<file path="src/rtl/baby_store_arbiter.sv">
// baby_store_arbiter: shares the single-port main store between the CPU,
// the front-panel entry port and the CRT display scanner, and runs the
// panel clear-store sweep. Read data returns one cycle after the grant.
module baby_store_arbiter #(
  parameter int DWIDTH = 32,
  parameter int AWIDTH = 5
) (
  input  logic              clk,
  input  logic              mrst_n,
  input  logic              cpu_req,
  input  logic              cpu_we,
  input  logic [AWIDTH-1:0] cpu_a,
  input  logic [DWIDTH-1:0] cpu_d,
  output logic              cpu_gnt,
  output logic              cpu_rvalid,
  output logic [DWIDTH-1:0] cpu_q,
  input  logic              pnl_req,
  input  logic [AWIDTH-1:0] pnl_a,
  input  logic [DWIDTH-1:0] pnl_d,
  output logic              pnl_gnt,
  input  logic              pnl_clr,
  output logic              clr_busy,
  input  logic              disp_en,
  output logic              disp_valid,
  output logic [AWIDTH-1:0] disp_line,
  output logic [DWIDTH-1:0] disp_q,
  output logic [AWIDTH-1:0] st_a,
  output logic [DWIDTH-1:0] st_d,
  output logic              st_we,
  input  logic [DWIDTH-1:0] st_q
);

  typedef enum logic {IDLE, CLEAR} state_t;
  typedef enum logic [1:0] {OWN_NONE, OWN_CPU, OWN_DISP} owner_t;
  typedef enum logic {WIN_CPU, WIN_PNL} win_t;

  localparam logic [AWIDTH-1:0] LAST_LINE = '1;
  localparam logic [AWIDTH-1:0] ONE       = {{(AWIDTH-1){1'b0}}, 1'b1};

  state_t            state, state_nxt;
  owner_t            rd_owner, rd_owner_nxt;
  win_t              last_win, last_win_nxt;
  logic [AWIDTH-1:0] scan_ptr, scan_ptr_nxt;
  logic [AWIDTH-1:0] clr_ptr, clr_ptr_nxt;
  logic              cpu_gnt_raw, pnl_gnt_raw, st_we_raw, disp_rd;
  logic [DWIDTH-1:0] cpu_q_hold, disp_q_hold;

  // Decide this cycle's single store access and the next-state values.
  always_comb begin
    state_nxt    = state;
    rd_owner_nxt = OWN_NONE;
    last_win_nxt = last_win;
    scan_ptr_nxt = scan_ptr;
    clr_ptr_nxt  = clr_ptr;
    cpu_gnt_raw  = 1'b0;
    pnl_gnt_raw  = 1'b0;
    st_we_raw    = 1'b0;
    disp_rd      = 1'b0;
    st_a         = scan_ptr;
    st_d         = '0;
    case (state)
      CLEAR: begin
        st_a      = clr_ptr;
        st_we_raw = 1'b1;
        if (clr_ptr == LAST_LINE) begin
          state_nxt   = IDLE;
          clr_ptr_nxt = '0;
        end else begin
          clr_ptr_nxt = clr_ptr + ONE;
        end
      end
      default: begin
        if (pnl_clr) state_nxt = CLEAR;
        if (cpu_req && (!pnl_req || last_win == WIN_PNL)) begin
          cpu_gnt_raw  = 1'b1;
          st_a         = cpu_a;
          st_d         = cpu_d;
          st_we_raw    = cpu_we;
          last_win_nxt = WIN_CPU;
          rd_owner_nxt = cpu_we ? OWN_NONE : OWN_CPU;
        end else if (pnl_req) begin
          pnl_gnt_raw  = 1'b1;
          st_a         = pnl_a;
          st_d         = pnl_d;
          st_we_raw    = 1'b1;
          last_win_nxt = WIN_PNL;
        end else if (disp_en) begin
          disp_rd      = 1'b1;
          rd_owner_nxt = OWN_DISP;
          scan_ptr_nxt = scan_ptr + ONE;
        end
      end
    endcase
  end

  // Grants and the store write strobe are held off while reset is asserted.
  assign cpu_gnt = cpu_gnt_raw & mrst_n;
  assign pnl_gnt = pnl_gnt_raw & mrst_n;
  assign st_we   = st_we_raw & mrst_n;

  assign clr_busy   = (state == CLEAR);
  assign cpu_rvalid = (rd_owner == OWN_CPU);
  assign disp_valid = (rd_owner == OWN_DISP);
  assign cpu_q      = cpu_rvalid ? st_q : cpu_q_hold;
  assign disp_q     = disp_valid ? st_q : disp_q_hold;

  // Arbiter state, pointers and read-owner tag.
  always_ff @(posedge clk or negedge mrst_n) begin
    if (!mrst_n) begin
      state     <= IDLE;
      rd_owner  <= OWN_NONE;
      last_win  <= WIN_PNL;
      scan_ptr  <= '0;
      clr_ptr   <= '0;
      disp_line <= '0;
    end else begin
      state    <= state_nxt;
      rd_owner <= rd_owner_nxt;
      last_win <= last_win_nxt;
      scan_ptr <= scan_ptr_nxt;
      clr_ptr  <= clr_ptr_nxt;
      if (disp_rd) disp_line <= scan_ptr;
    end
  end

  // Keep the last returned words so cpu_q/disp_q hold between valid pulses.
  always_ff @(posedge clk or negedge mrst_n) begin
    if (!mrst_n) begin
      cpu_q_hold  <= '0;
      disp_q_hold <= '0;
    end else begin
      if (cpu_rvalid) cpu_q_hold <= st_q;
      if (disp_valid) disp_q_hold <= st_q;
    end
  end

endmodule

</file>
<file path="config.mk">
export PLATFORM = asap7
export DESIGN_NAME = baby_store_arbiter
export DESIGN_NICKNAME = d
export VERILOG_FILES = /design/src/rtl/baby_store_arbiter.sv
export SDC_FILE = /design/constraint.sdc
export NUM_CORES = 1
export LEC_CHECK = 0
export BUFFER_PORTS_ARGS = -buffer_cell BUFx4_ASAP7_75t_R
export CAP_MARGIN = 20
export CORE_UTILIZATION = 43
export CORNER = WC
export DETAILED_ROUTE_END_ITERATION = 10
export PLACE_DENSITY = 0.78
export SYNTH_ARGS = -nofsm -noshare
export SYNTH_HDL_FRONTEND = slang
export SYNTH_SLANG_ARGS = --single-unit
</file>
<file path="constraint.sdc">
# times in ps, capacitances in fF
create_clock -name clk -period 420 [get_ports clk]
set_clock_uncertainty 15 [all_clocks]
set_input_delay 84 -clock clk [delete_from_list [all_inputs] [get_ports clk]]
set_output_delay 84 -clock clk [all_outputs]
set_load 2 [all_outputs]
</file>
=== After elaboration in Yosys (flattened, before gate mapping) ===
Index checks and enable logic that the tools add are counted.

* Bits in registers: 83
* Bits of input ports: 113
* Output and inout bits: 112

* Eq/ne operators: 3
* Muxes and demuxes: 30
* Add/sub/neg operators: 2
* Bitwise logic cells: 6
* Reductions and logical operators: 6

{| class="wikitable"
|+ Operators by type and width
! operator !! count
|-
| 32-bit two-way mux || 5
|-
| 5-bit two-way mux || 4
|-
| 1-bit two-way mux || 17
|-
| 5-bit by 1-bit adder with 5-bit output, second input constant || 2
|-
| 2-bit two-way mux || 4
|-
| 5-bit equality test, second input constant || 1
|-
| 4-bit AND reduction || 1
|-
| 1-bit bitwise AND || 3
|-
| 1-bit NOT || 3
|-
| 2-bit by 1-bit equality test with 1-bit output, second input constant || 1
|-
| 2-bit equality test, second input constant || 1
|-
| 2-bit AND reduction || 1
|-
| 2-bit nonzero test || 1
|-
| 1-bit logical AND || 1
|-
| 1-bit logical NOT || 1
|-
| 1-bit logical OR || 1
|}

=== Depth between registers and ports, before layout ===
Gate-level depths: netlist of the first run.

* Depth after elaboration: 6
* Gate-level depth with buffers: 7
* Gate-level depth less buffers: 4

=== Worst setup path before layout of the first run ===
No wires, ideal clock.

* Path type: register -> output
* From: reg last_win
* To: out st_we
* Cell stages (with the launch flop): 6
* Required time: 321.0 ps
* Buffers on the path: 1
* Slack: -5.6 ps
* Data arrival time: 326.6 ps
* Path through: DFFASRHQNx1 NAND2x2 AND3x1 INVx1 OA211x2 BUFx2

* Cells in the longest elaborated chain, start to end: 5

{| class="wikitable"
|+ RTL lines
! element !! line !! text
|-
| from (decl) || 42 || <nowiki>win_t last_win, last_win_nxt;</nowiki>
|-
| from (signal assigned) || 119 || <nowiki>last_win <= last_win_nxt;</nowiki>
|-
| 1-bit logical OR || 74 || <nowiki>if (cpu_req && (!pnl_req || last_win == WIN_PNL)) begin</nowiki>
|-
| 1-bit logical AND || 74 ||
|-
| 1-bit two-way mux || 74 ||
|-
| 1-bit two-way mux || 61 || <nowiki>case (state)</nowiki>
|-
| 1-bit bitwise AND || 99 || <nowiki>assign st_we = st_we_raw & mrst_n;</nowiki>
|-
| to (decl) || 29 || <nowiki>output logic st_we,</nowiki>
|}

No other way between the ends.

=== Final worst setup path of the first run ===
* From: reg state (netlist: clr_busy)
* To: out st_d[28]

* Cells in the longest elaborated chain, start to end: 1

{| class="wikitable"
|+ RTL lines
! element !! line !! text
|-
| from (decl) || 40 || <nowiki>state_t state, state_nxt;</nowiki>
|-
| from (signal assigned) || 117 || <nowiki>state <= state_nxt;</nowiki>
|-
| 32-bit two-way mux || 61 ||
|-
| to (decl) || 28 || <nowiki>output logic [DWIDTH-1:0] st_d,</nowiki>
|}

No other way between the ends.

==> impl_metrics.tcl, run 1 <==
set metrics [dict create \
    status "finished with violations" \
    violations "negative setup slack" \
    worst-path-buf-inv 2 \
    hold_class "input port to flip-flop" \
    clock.fmax_mhz 1877 \
    p_sw_frac 0.3247 \
    total_power_mw 1.233 \
    cp-end-kind "primary output" \
    htreeDepth 3 \
    worstPathMaxFanout 33 \
    place.gp.congestion 0.6598 \
    max-slew-margin-rel 0.3927 \
    cpLargestDelayFamily "compound AO/OA/AOI/OAI gates" \
    cts.sinks 83 \
    cts_inserted_buffers 9 \
    p_sw_uw 400.5 \
    yosys-top-cells-count "DFFASRHQNx1, NAND2x1, OA21x2, AO22x2, BUFx2" \
    fin_crit_ps 532.8 \
    clock_path_buffers 2 \
    ys_types 27 \
    cp_slowest_cell "DFFASRHQNx1" \
    internal_power_uw 831.5 \
    r2r_slack_ps -12 \
    gr-max-usage-layer "M3" \
    yosys.area.top_type "DFFASRHQNx1" \
    antenna_cells 0 \
    m3_usage 0.2447 \
    combPwrFrac 0.607 \
    yosysTopAreaCellShare 0.5395 \
    synth_most_common_cell "DFFASRHQNx1" \
    drc 0 \
    startpoint_type "flip-flop" \
    netlist_instances 355 \
    hold_slack_ps 19.07 \
    synth_area_um2 58.32 \
    p_per_area_nw_per_um2 11660 \
    slew_viol_final 0 \
    p_clk_frac 0.089 \
    dieHeight_um 13.65 \
    ios 225 \
    reg2reg_from "clr_busy$_DFF_PN0_" \
    path_cells "OA211x2, BUFx12f, AO22x2, BUFx4" \
    fp.dieArea_um2 186.2 \
    first_global_vias 5307 \
    setup_viol 109 \
    synth_seq_cells 83 \
    gr-usage-m4 0.05379 \
    nets 867 \
    ir_worst_vdd_mv 3.565 \
    r2r_cells 6 \
    routed-via-count 5465 \
    rsz0062_at_grt "true" \
    cts_root_buf "BUFx4" \
    rr_endpoint "scan_ptr[4]$_DFFE_PN0P_" \
    hold_viol 0 \
    max_cap_viol_count 0 \
    syn_avg_cell_area_um2 0.1643 \
    yosys_warnings 1 \
    grt_util_all_layers 0.1208 \
    initial_core_util 0.4430 \
    max_stage_delay_ps 121 \
    grt_max_degree 43 \
    dp_hpwl_um 1320 \
    synthArstFlopShare 1.000 \
    pwr-share-seq 0.304 \
    hold_path_end "rd_owner[0]$_DFF_PN0_" \
    worst_pin_slew_ps 194.3 \
    core-area_um2 131.7 \
    drt-vias-per-instance 6.490 \
    core.rowCount 42 \
    crit_arrival_ps 434 \
    ys.flop_type "DFFASRHQNx1" \
    dr.pass1.iters 4 \
    clock_latency_ps 94 \
    crit_type "flip-flop to primary output" \
    power_leakage_nw 1500 \
    clkTransAtPathRegs_ps 38 \
    drt-total-wl_um 1926 \
    syn_to_final_growth_pct 81.33 \
    grt_overflow_total 0 \
    min_period_over_period 1.269 \
    fin_ws_ps -112.8 \
    post_drt_wl_per_cell_um 2.287 \
    fillCellCount 578 \
    numPortBuffers 224 \
    synth-seq-area-share 0.5395 \
    drive_gt1_frac 0.6913 \
    cts_tree "built" \
    worstHoldStart "cpu_we" \
    use_m2 0.2425 \
    drt.antenna.violating_nets 0 \
    whs_path_depth 3 \
    critical_path_required_ps 321 \
    fp.dieW_um 13.65 \
    synthTopCellsByArea "DFFASRHQNx1, OA21x2, NAND2x1" \
    drtIter0Drc 94 \
    grt_pass1_wl_um 2755 \
]
-- metrics by stage --
step | utilization | setup slack [ps] | instances | setup TNS (ps) | cell area [um2]
4_1_cts | 0.7629 | -107.4 | 809 | -9713 | 100.4
6_report | 0.8032 | -112.8 | 842 | -9702 | 105.7
5_1_grt | 0.8032 | -122.0 | 842 | -11209 | 105.7
3_5_place_dp | 0.6670 | -28.49 | 747 | -715.6 | 87.82
3_3_place_gp | 0.6670 | -24.40 | 747 | -548.7 | 87.82
2_1_floorplan | - | 5.469 | 437 | 0 | 61.92
-- worst max path at each step --
stage,startpoint,endpoint,cells past startpoint
finish,clr_busy$_DFF_PN0_,st_d[28],4
global route,last_win$_DFFE_PN1P_,st_d[28],5
floorplan,last_win$_DFFE_PN1P_,st_we,5
detailed placement,pnl_req,st_a[2],7
global placement,pnl_req,st_a[2],7
CTS,last_win$_DFFE_PN1P_,st_d[28],5
-- power by group through the flow --
stage / clock network, mW / registers (mW) / logic [mW]
finish: 0.110 / 0.375 / 0.748
global route: 0.117 / 0.379 / 0.775
CTS: 0.110 / 0.365 / 0.673
detailed placement: 0 / 0.361 / 0.552
global placement: 0 / 0.359 / 0.545
floorplan: 0 / 0.356 / 0.313
-- flip-flops by register name (all words and copies together), names as in the netlist --
register / count
clr_busy: 1
clr_ptr: 5
cpu_q_hold: 32
disp_line: 5
disp_q_hold: 32
last_win: 1
rd_owner: 2
scan_ptr: 5
-- cells by family (layout without fill, tap and decap cells) --
group                     Yosys count  after routing  share of synthesized area
DFF                                83             83                     0.5395
other                               1             83                  0.0007500
xor gates and xnor gates            7              7                    0.01925
and+or+nand+nor                    96             97                     0.1460
AOI/OAI and AO/OA                 122            122                     0.2425
buffers and inverters              46            366                    0.05200
-- cell type report --
cell class | instances | area, um2 | share of cell area
timing repair buffer | 334 | 38.70 | 0.3659
sequential | 83 | 31.46 | 0.2975
multi-input combinational | 226 | 27.02 | 0.2555
tie | 83 | 3.630 | 0.03433
tap | 84 | 2.449 | 0.02316
clock buffer | 12 | 1.371 | 0.01296
inverter | 17 | 0.8602 | 0.008135
clock inverter | 3 | 0.2624 | 0.002482
-- worst reg2reg max path, stage delays in order (launching register included) --
cell and delay [ps]:
DFFASRHQNx1 115, BUFx3 46, INVx4 16, BUFx6f 26
OR5x1 75, OR4x1 64, XOR2x2 51
-- layer usage --
metal  wire, um  part of all wire  up-vias
M4          238              0.12      169
M3          946              0.49      502
M5          172             0.089        0
M7            0                 0        -
M2          569              0.30     2873
M6            0                 0        0
M1            -                 -     1921
-- layout by cell type, fill, tap and decap left out, drive strengths merged --
cell type / count
AND2: 5
AND3: 2
AND4: 1
AO21: 4
AO22: 32
AO221: 5
AOI21: 1
BUF: 346
DFFASRHQN: 83
INV: 20
NAND2: 72
NOR2: 6
OA21: 69
OA211: 7
OAI21: 4
OR2: 4
OR3: 5
OR4: 1
OR5: 1
TIEHI: 83
XNOR2: 3
XOR2: 4
-- timing repair --
action,4_1_cts,5_1_grt
setup buffers,35,37
pin swaps,16,29
gates cloned,11,3
hold buffers,1,0
resized for setup,200,85
setup endpoints to repair,107,108
hold endpoints to repair,1,0
Note: power is estimated with default switching activity, not from simulation.
==> inputs of run 2 (changes only) <==
--- a/config.mk
+++ b/config.mk
@@ -7,10 +7,10 @@
 export LEC_CHECK = 0
 export BUFFER_PORTS_ARGS = -buffer_cell BUFx4_ASAP7_75t_R
 export CAP_MARGIN = 20
-export CORE_UTILIZATION = 43
+export CORE_UTILIZATION = 52
 export CORNER = WC
 export DETAILED_ROUTE_END_ITERATION = 10
-export PLACE_DENSITY = 0.78
+export PLACE_DENSITY = 0.88
 export SYNTH_ARGS = -nofsm -noshare
 export SYNTH_HDL_FRONTEND = slang
 export SYNTH_SLANG_ARGS = --single-unit
==> constraint.sdc (replaced) <==
# times in ps, capacitances in fF
create_clock -name clk -period 620 [get_ports clk]
set_clock_uncertainty 15 [all_clocks]
set_input_delay 124 -clock clk [delete_from_list [all_inputs] [get_ports clk]]
set_output_delay 124 -clock clk [all_outputs]
set_load 2 [all_outputs]
==> impl_metrics.tcl, run 2 (synthesis results as in run 1) <==
set metrics [dict create \
    max_cap_viol_count 0 \
    mostFrequentLayoutCells "BUFx4, DFFASRHQNx1, TIEHIx1" \
    p_per_area_nw_per_um2 7737 \
    combPwrFrac 0.539 \
    first_global_vias 4717 \
    post_drt_wl_per_cell_um 2.164 \
    m3_length_um 723 \
    path_cells "NAND2x2, AND3x1, BUFx5, AO22x2, BUFx4" \
    power_leakage_nw 1033 \
    stdcell_area_um2 87.45 \
    nets 769 \
    final_common_cell "BUFx4" \
    grt_util_all_layers 0.1207 \
    reg2reg_from "clr_busy$_DFF_PN0_" \
    wl_m2_um 483 \
    placed_area_um2 85.61 \
    p_sw_frac 0.3320 \
    worstPathMaxFanout 22 \
    grt_max_degree 36 \
    antenna_cells 0 \
    cts_tree "built" \
    hold_viol 0 \
    drt-vias-per-instance 6.638 \
    cp-end-kind "primary output" \
    crit_arrival_ps 471 \
    fp.dieArea_um2 158.5 \
    setup_viol 0 \
    internal_power_uw 451.0 \
    critical_path_required_ps 481 \
    syn_to_final_growth_pct 49.95 \
    dp_hpwl_um 1302 \
    drtIter0Drc 119 \
    core.rowCount 38 \
    clock.fmax_mhz 1640 \
    reg.largest.list "cpu_q_hold (32), disp_q_hold (32)" \
    initial_core_util 0.5398 \
    ir_worst_vdd_mv 4.008 \
    cts_inserted_buffers 9 \
    startpoint_type "flip-flop" \
    max-slew-margin-rel 0.2740 \
    drt.antenna.violating_nets 0 \
    p_clk_frac 0.101 \
    hold_class "input port to async pin" \
    cp_slowest_cell "DFFASRHQNx1" \
    clock_path_buffers 2 \
    crit_type "flip-flop to primary output" \
    fillCellCount 541 \
    hold_slack_ps 13.72 \
    multi_input_area_um2 23.87 \
    r2r_slack_ps 169 \
    routed-via-count 4892 \
    worst-path-buf-inv 2 \
    fin_crit_ps 609.8 \
    m4RoutedLength_um 229 \
    cpLargestDelayFamily "flip-flops" \
    worst_pin_slew_ps 232.3 \
    cts.sinks 83 \
    pwr-share-seq 0.360 \
    clkTransAtPathRegs_ps 63 \
    dr.pass1.iters 3 \
    min_period_over_period 0.9835 \
    r2r_cells 5 \
    rr_endpoint "scan_ptr[4]$_DFFE_PN0P_" \
    ios 225 \
    slew_viol_final 0 \
    max_stage_delay_ps 130 \
    drt-total-wl_um 1595 \
    regArea_um2 31.46 \
    clock_latency_ps 101 \
    rsz0062_at_grt "true" \
    drc 0 \
    place.gp.congestion 0.6656 \
    grt_pass1_wl_um 2469 \
    numPortBuffers 224 \
    status "finished, final reports clean" \
    dieHeight_um 12.59 \
    core-area_um2 108.0 \
    p_sw_uw 224.7 \
    grt_overflow_total 0 \
    drive_gt1_frac 0.5658 \
    fp.dieW_um 12.59 \
    htreeDepth 3 \
    cts_root_buf "BUFx2" \
]
==> run 2: cell types whose count changed in the layout (fill, tap and decap cells not counted), sizes merged <==
cell	before	now
OR2	4	3
INV	20	21
BUF	346	249
==> run 2: power by group through the flow <==
stage	clock network (mW)	registers, mW	logic (mW)
2_1_floorplan	0	0.242	0.212
3_3_place_gp	0	0.246	0.358
3_5_place_dp	0	0.248	0.363
4_1_cts	0.0682	0.244	0.365
5_1_grt	0.0720	0.247	0.381
6_report	0.0682	0.243	0.365
==> run 2: what timing repair did <==
item                       CTS  global route
gates resized for setup      2             3
hold buffers                 0             0
setup endpoints to repair   31            45
gates cloned                 0             0
setup buffers                1             2
pin swaps                    1             1
==> run 2: layout make-up <==
cell class | count | share of cell area
Tie cell | 83 | 0.04151
Clock buffer | 12 | 0.01234
Inverter | 17 | 0.008503
Timing Repair Buffer | 237 | 0.2749
Sequential cell | 83 | 0.3598
Tap cell | 76 | 0.02534
Multi-Input combinational cell | 225 | 0.2729
Clock inverter | 4 | 0.004668
==> run 2: metrics by stage <==
step	TNS (ps)	util	setup slack [ps]	total power, mW	instances
floorplan	0	-	132.2	0.4536	437
global placement	0	0.7924	69.24	0.6043	718
detailed placement	0	0.7924	63.94	0.6110	718
CTS	0	0.8074	0.8070	0.6774	735
global route	-145.7	0.8094	-7.359	0.6992	737
finish	0	0.8094	10.21	0.6767	737
==> run 2: layer usage <==
layer / GRT usage / part of all wire / up-vias
M1: - / - / 1725
M5: 0.07252 / 0.098 / 0
M2: 0.2510 / 0.30 / 2562
M6: 0 / 0 / 0
M7: 0 / 0 / -
M4: 0.06114 / 0.14 / 161
M3: 0.2189 / 0.45 / 444
==> run 2: how the worst max path moves through the flow <==
stage,from,end,slack [ps],cells past startpoint
floorplan,pnl_req,st_we,132,6
global placement,pnl_req,st_d[0],69,6
detailed placement,pnl_req,st_d[29],64,6
CTS,last_win$_DFFE_PN1P_,st_d[31],0.8,5
global route,last_win$_DFFE_PN1P_,st_d[29],-7,5
finish,last_win$_DFFE_PN1P_,st_d[29],10,5
==> inputs of run 3 (changes only) <==
==> constraint.sdc (replaced) <==
# times in ps, capacitances in fF
create_clock -name clk -period 620 [get_ports clk]
set_clock_uncertainty 15 [all_clocks]
set_input_delay 124 -clock clk [delete_from_list [all_inputs] [get_ports clk]]
set_output_delay 124 -clock clk [all_outputs]
set_load 5 [all_outputs]
==> impl_metrics.tcl, run 3 (synthesis results as in run 1) <==
set metrics [dict create \
    cts_inserted_buffers 9 \
    dr.pass1.iters 3 \
    wl_m2_um 513 \
    cts.sinks 83 \
    cts_tree "built" \
    worstPathMaxFanout 31 \
    rsz0062_at_grt "true" \
    routed-via-count 4924 \
    ir_worst_vdd_mv 4.642 \
    post_drt_wl_per_cell_um 2.203 \
    grt_util_all_layers 0.1207 \
    clkTransAtPathRegs_ps 73 \
    min_period_over_period 0.9876 \
    cts_root_buf "BUFx2" \
    clock_latency_ps 101 \
    multi_input_area_um2 24.19 \
    routed.top_layer "M5" \
    startpoint_type "flip-flop" \
    fp.dieArea_um2 158.5 \
    crit_arrival_ps 473 \
    clock.fmax_mhz 1633 \
    fillCellCount 508 \
    critical_path_required_ps 481 \
    crit_type "flip-flop to primary output" \
    cpLargestDelayFamily "buffers and inverters" \
    drive_gt1_frac 0.5695 \
    antenna_cells 0 \
    max-slew-margin-rel 0.3740 \
    syn_to_final_growth_pct 51.80 \
    fp.dieW_um 12.59 \
    clock_path_buffers 2 \
    dp_hpwl_um 1303 \
    ios 225 \
    r2r_cells 5 \
    status "finished, final reports clean" \
    initial_core_util 0.5398 \
    m4RoutedLength_um 213 \
    worst-path-buf-inv 3 \
    htreeDepth 3 \
    total_power_uw 768.6 \
    max_stage_delay_ps 109 \
    drtIter0Drc 99 \
    r2r_slack_ps 169 \
    slew_viol_final 0 \
    first_global_vias 4708 \
    reg.largest.list "cpu_q_hold (32), disp_q_hold (32)" \
    rr_endpoint "scan_ptr[4]$_DFFE_PN0P_" \
    numPortBuffers 224 \
    m3_length_um 739 \
    grt_overflow_total 0 \
    grt_pass1_wl_um 2457 \
    grt_max_degree 62 \
    cp_slowest_cell "DFFASRHQNx1" \
    drt-total-wl_um 1626 \
    drt-vias-per-instance 6.672 \
    tns_ps 0 \
    max_cap_viol_count 0 \
    path_cells "BUFx3, NAND2x2, BUFx10, NAND2x1, OA21x2, BUFx4" \
    worst_pin_slew_ps 200.3 \
    drt.antenna.violating_nets 0 \
    stdcell_area_um2 88.53 \
    place.gp.congestion 0.6516 \
    p_per_area_nw_per_um2 8681 \
    power_leakage_nw 1056 \
    nets 770 \
    mostFrequentLayoutCells "BUFx4, DFFASRHQNx1, TIEHIx1" \
    hold_slack_ps 7.247 \
    reg2reg_from "clr_busy$_DFF_PN0_" \
    core-area_um2 108.0 \
    dieHeight_um 12.59 \
    fin_crit_ps 612.3 \
    placed_area_um2 85.44 \
    setup_viol 0 \
    final_common_cell "BUFx4" \
    core.rowCount 38 \
    cp-end-kind "primary output" \
    final_core_util 0.8194 \
    hold_viol 0 \
    hold_class "input port to async pin" \
    drc 0 \
    regArea_um2 31.46 \
]
-- run 3: cell types whose count changed in the layout (fill, tap and decap cells not counted), sizes merged --
cell	delta
BUF	-4
OA211	+3
CKINVDC	+2
-- run 3: worst max path at each step --
stage / start / end / slack [ps] / depth (start not counted)
2_1_floorplan: pnl_req / st_we / 123 / 6
3_3_place_gp: pnl_req / st_d[0] / 50 / 6
6_report: rd_owner[1]$_DFF_PN0_ / cpu_q[24] / 8 / 6
3_5_place_dp: pnl_req / st_d[1] / 42 / 6
4_1_cts: rd_owner[0]$_DFF_PN0_ / disp_q[4] / -9 / 6
5_1_grt: rd_owner[1]$_DFF_PN0_ / cpu_q[28] / -9 / 6
-- run 3: per-layer routing --
metal  vias up  GRT usage
M1        1736          -
M2        2577     0.2473
M3         450     0.2246
M4         161    0.06040
M5           0    0.06972
M6           0          0
M7           -          0
-- run 3: worst reg2reg max path, delay by kind of cell (launching register included) --
kind / cells / stage delay (ps)
xor gates and xnor gates: 1 / 52
and+or+nand+nor: 2 / 174
buffers and inverters: 2 / 67
DFF: 1 / 115
-- run 3: stage by stage --
step / instances / setup slack [ps]
4_1_cts: 735 / -8.918
6_report: 738 / 7.666
3_5_place_dp: 715 / 41.55
3_3_place_gp: 715 / 49.53
2_1_floorplan: 437 / 123.5
5_1_grt: 738 / -8.567
-- run 3: power breakdown --
| part | switching, mW | internal [mW] | total [mW] |
|---|---|---|---|
| Combinational | 0.232 | 0.221 | 0.454 |
| Clock | 0.0481 | 0.0228 | 0.0709 |
| Sequential | 0.0341 | 0.209 | 0.243 |
-- run 3: timing repair --
| action | 4_1_cts | 5_1_grt |
|---|---|---|
| hold buffers | 0 | 0 |
| setup endpoints to repair | 68 | 71 |
| gates cloned | 1 | 2 |
| pin swaps | 0 | 2 |
| resized for setup | 7 | 12 |
| setup buffers | 3 | 1 |
-- run 3: final cells by class --
| cell class | instances | share of cell area |
|---|---|---|
| tie | 83 | 0.04101 |
| clock buffer | 10 | 0.009717 |
| multi-input combinational | 228 | 0.2732 |
| sequential | 83 | 0.3554 |
| clock inverter | 6 | 0.01202 |
| tap | 76 | 0.02503 |
| inverter | 17 | 0.008564 |
| timing repair buffer | 235 | 0.2750 |
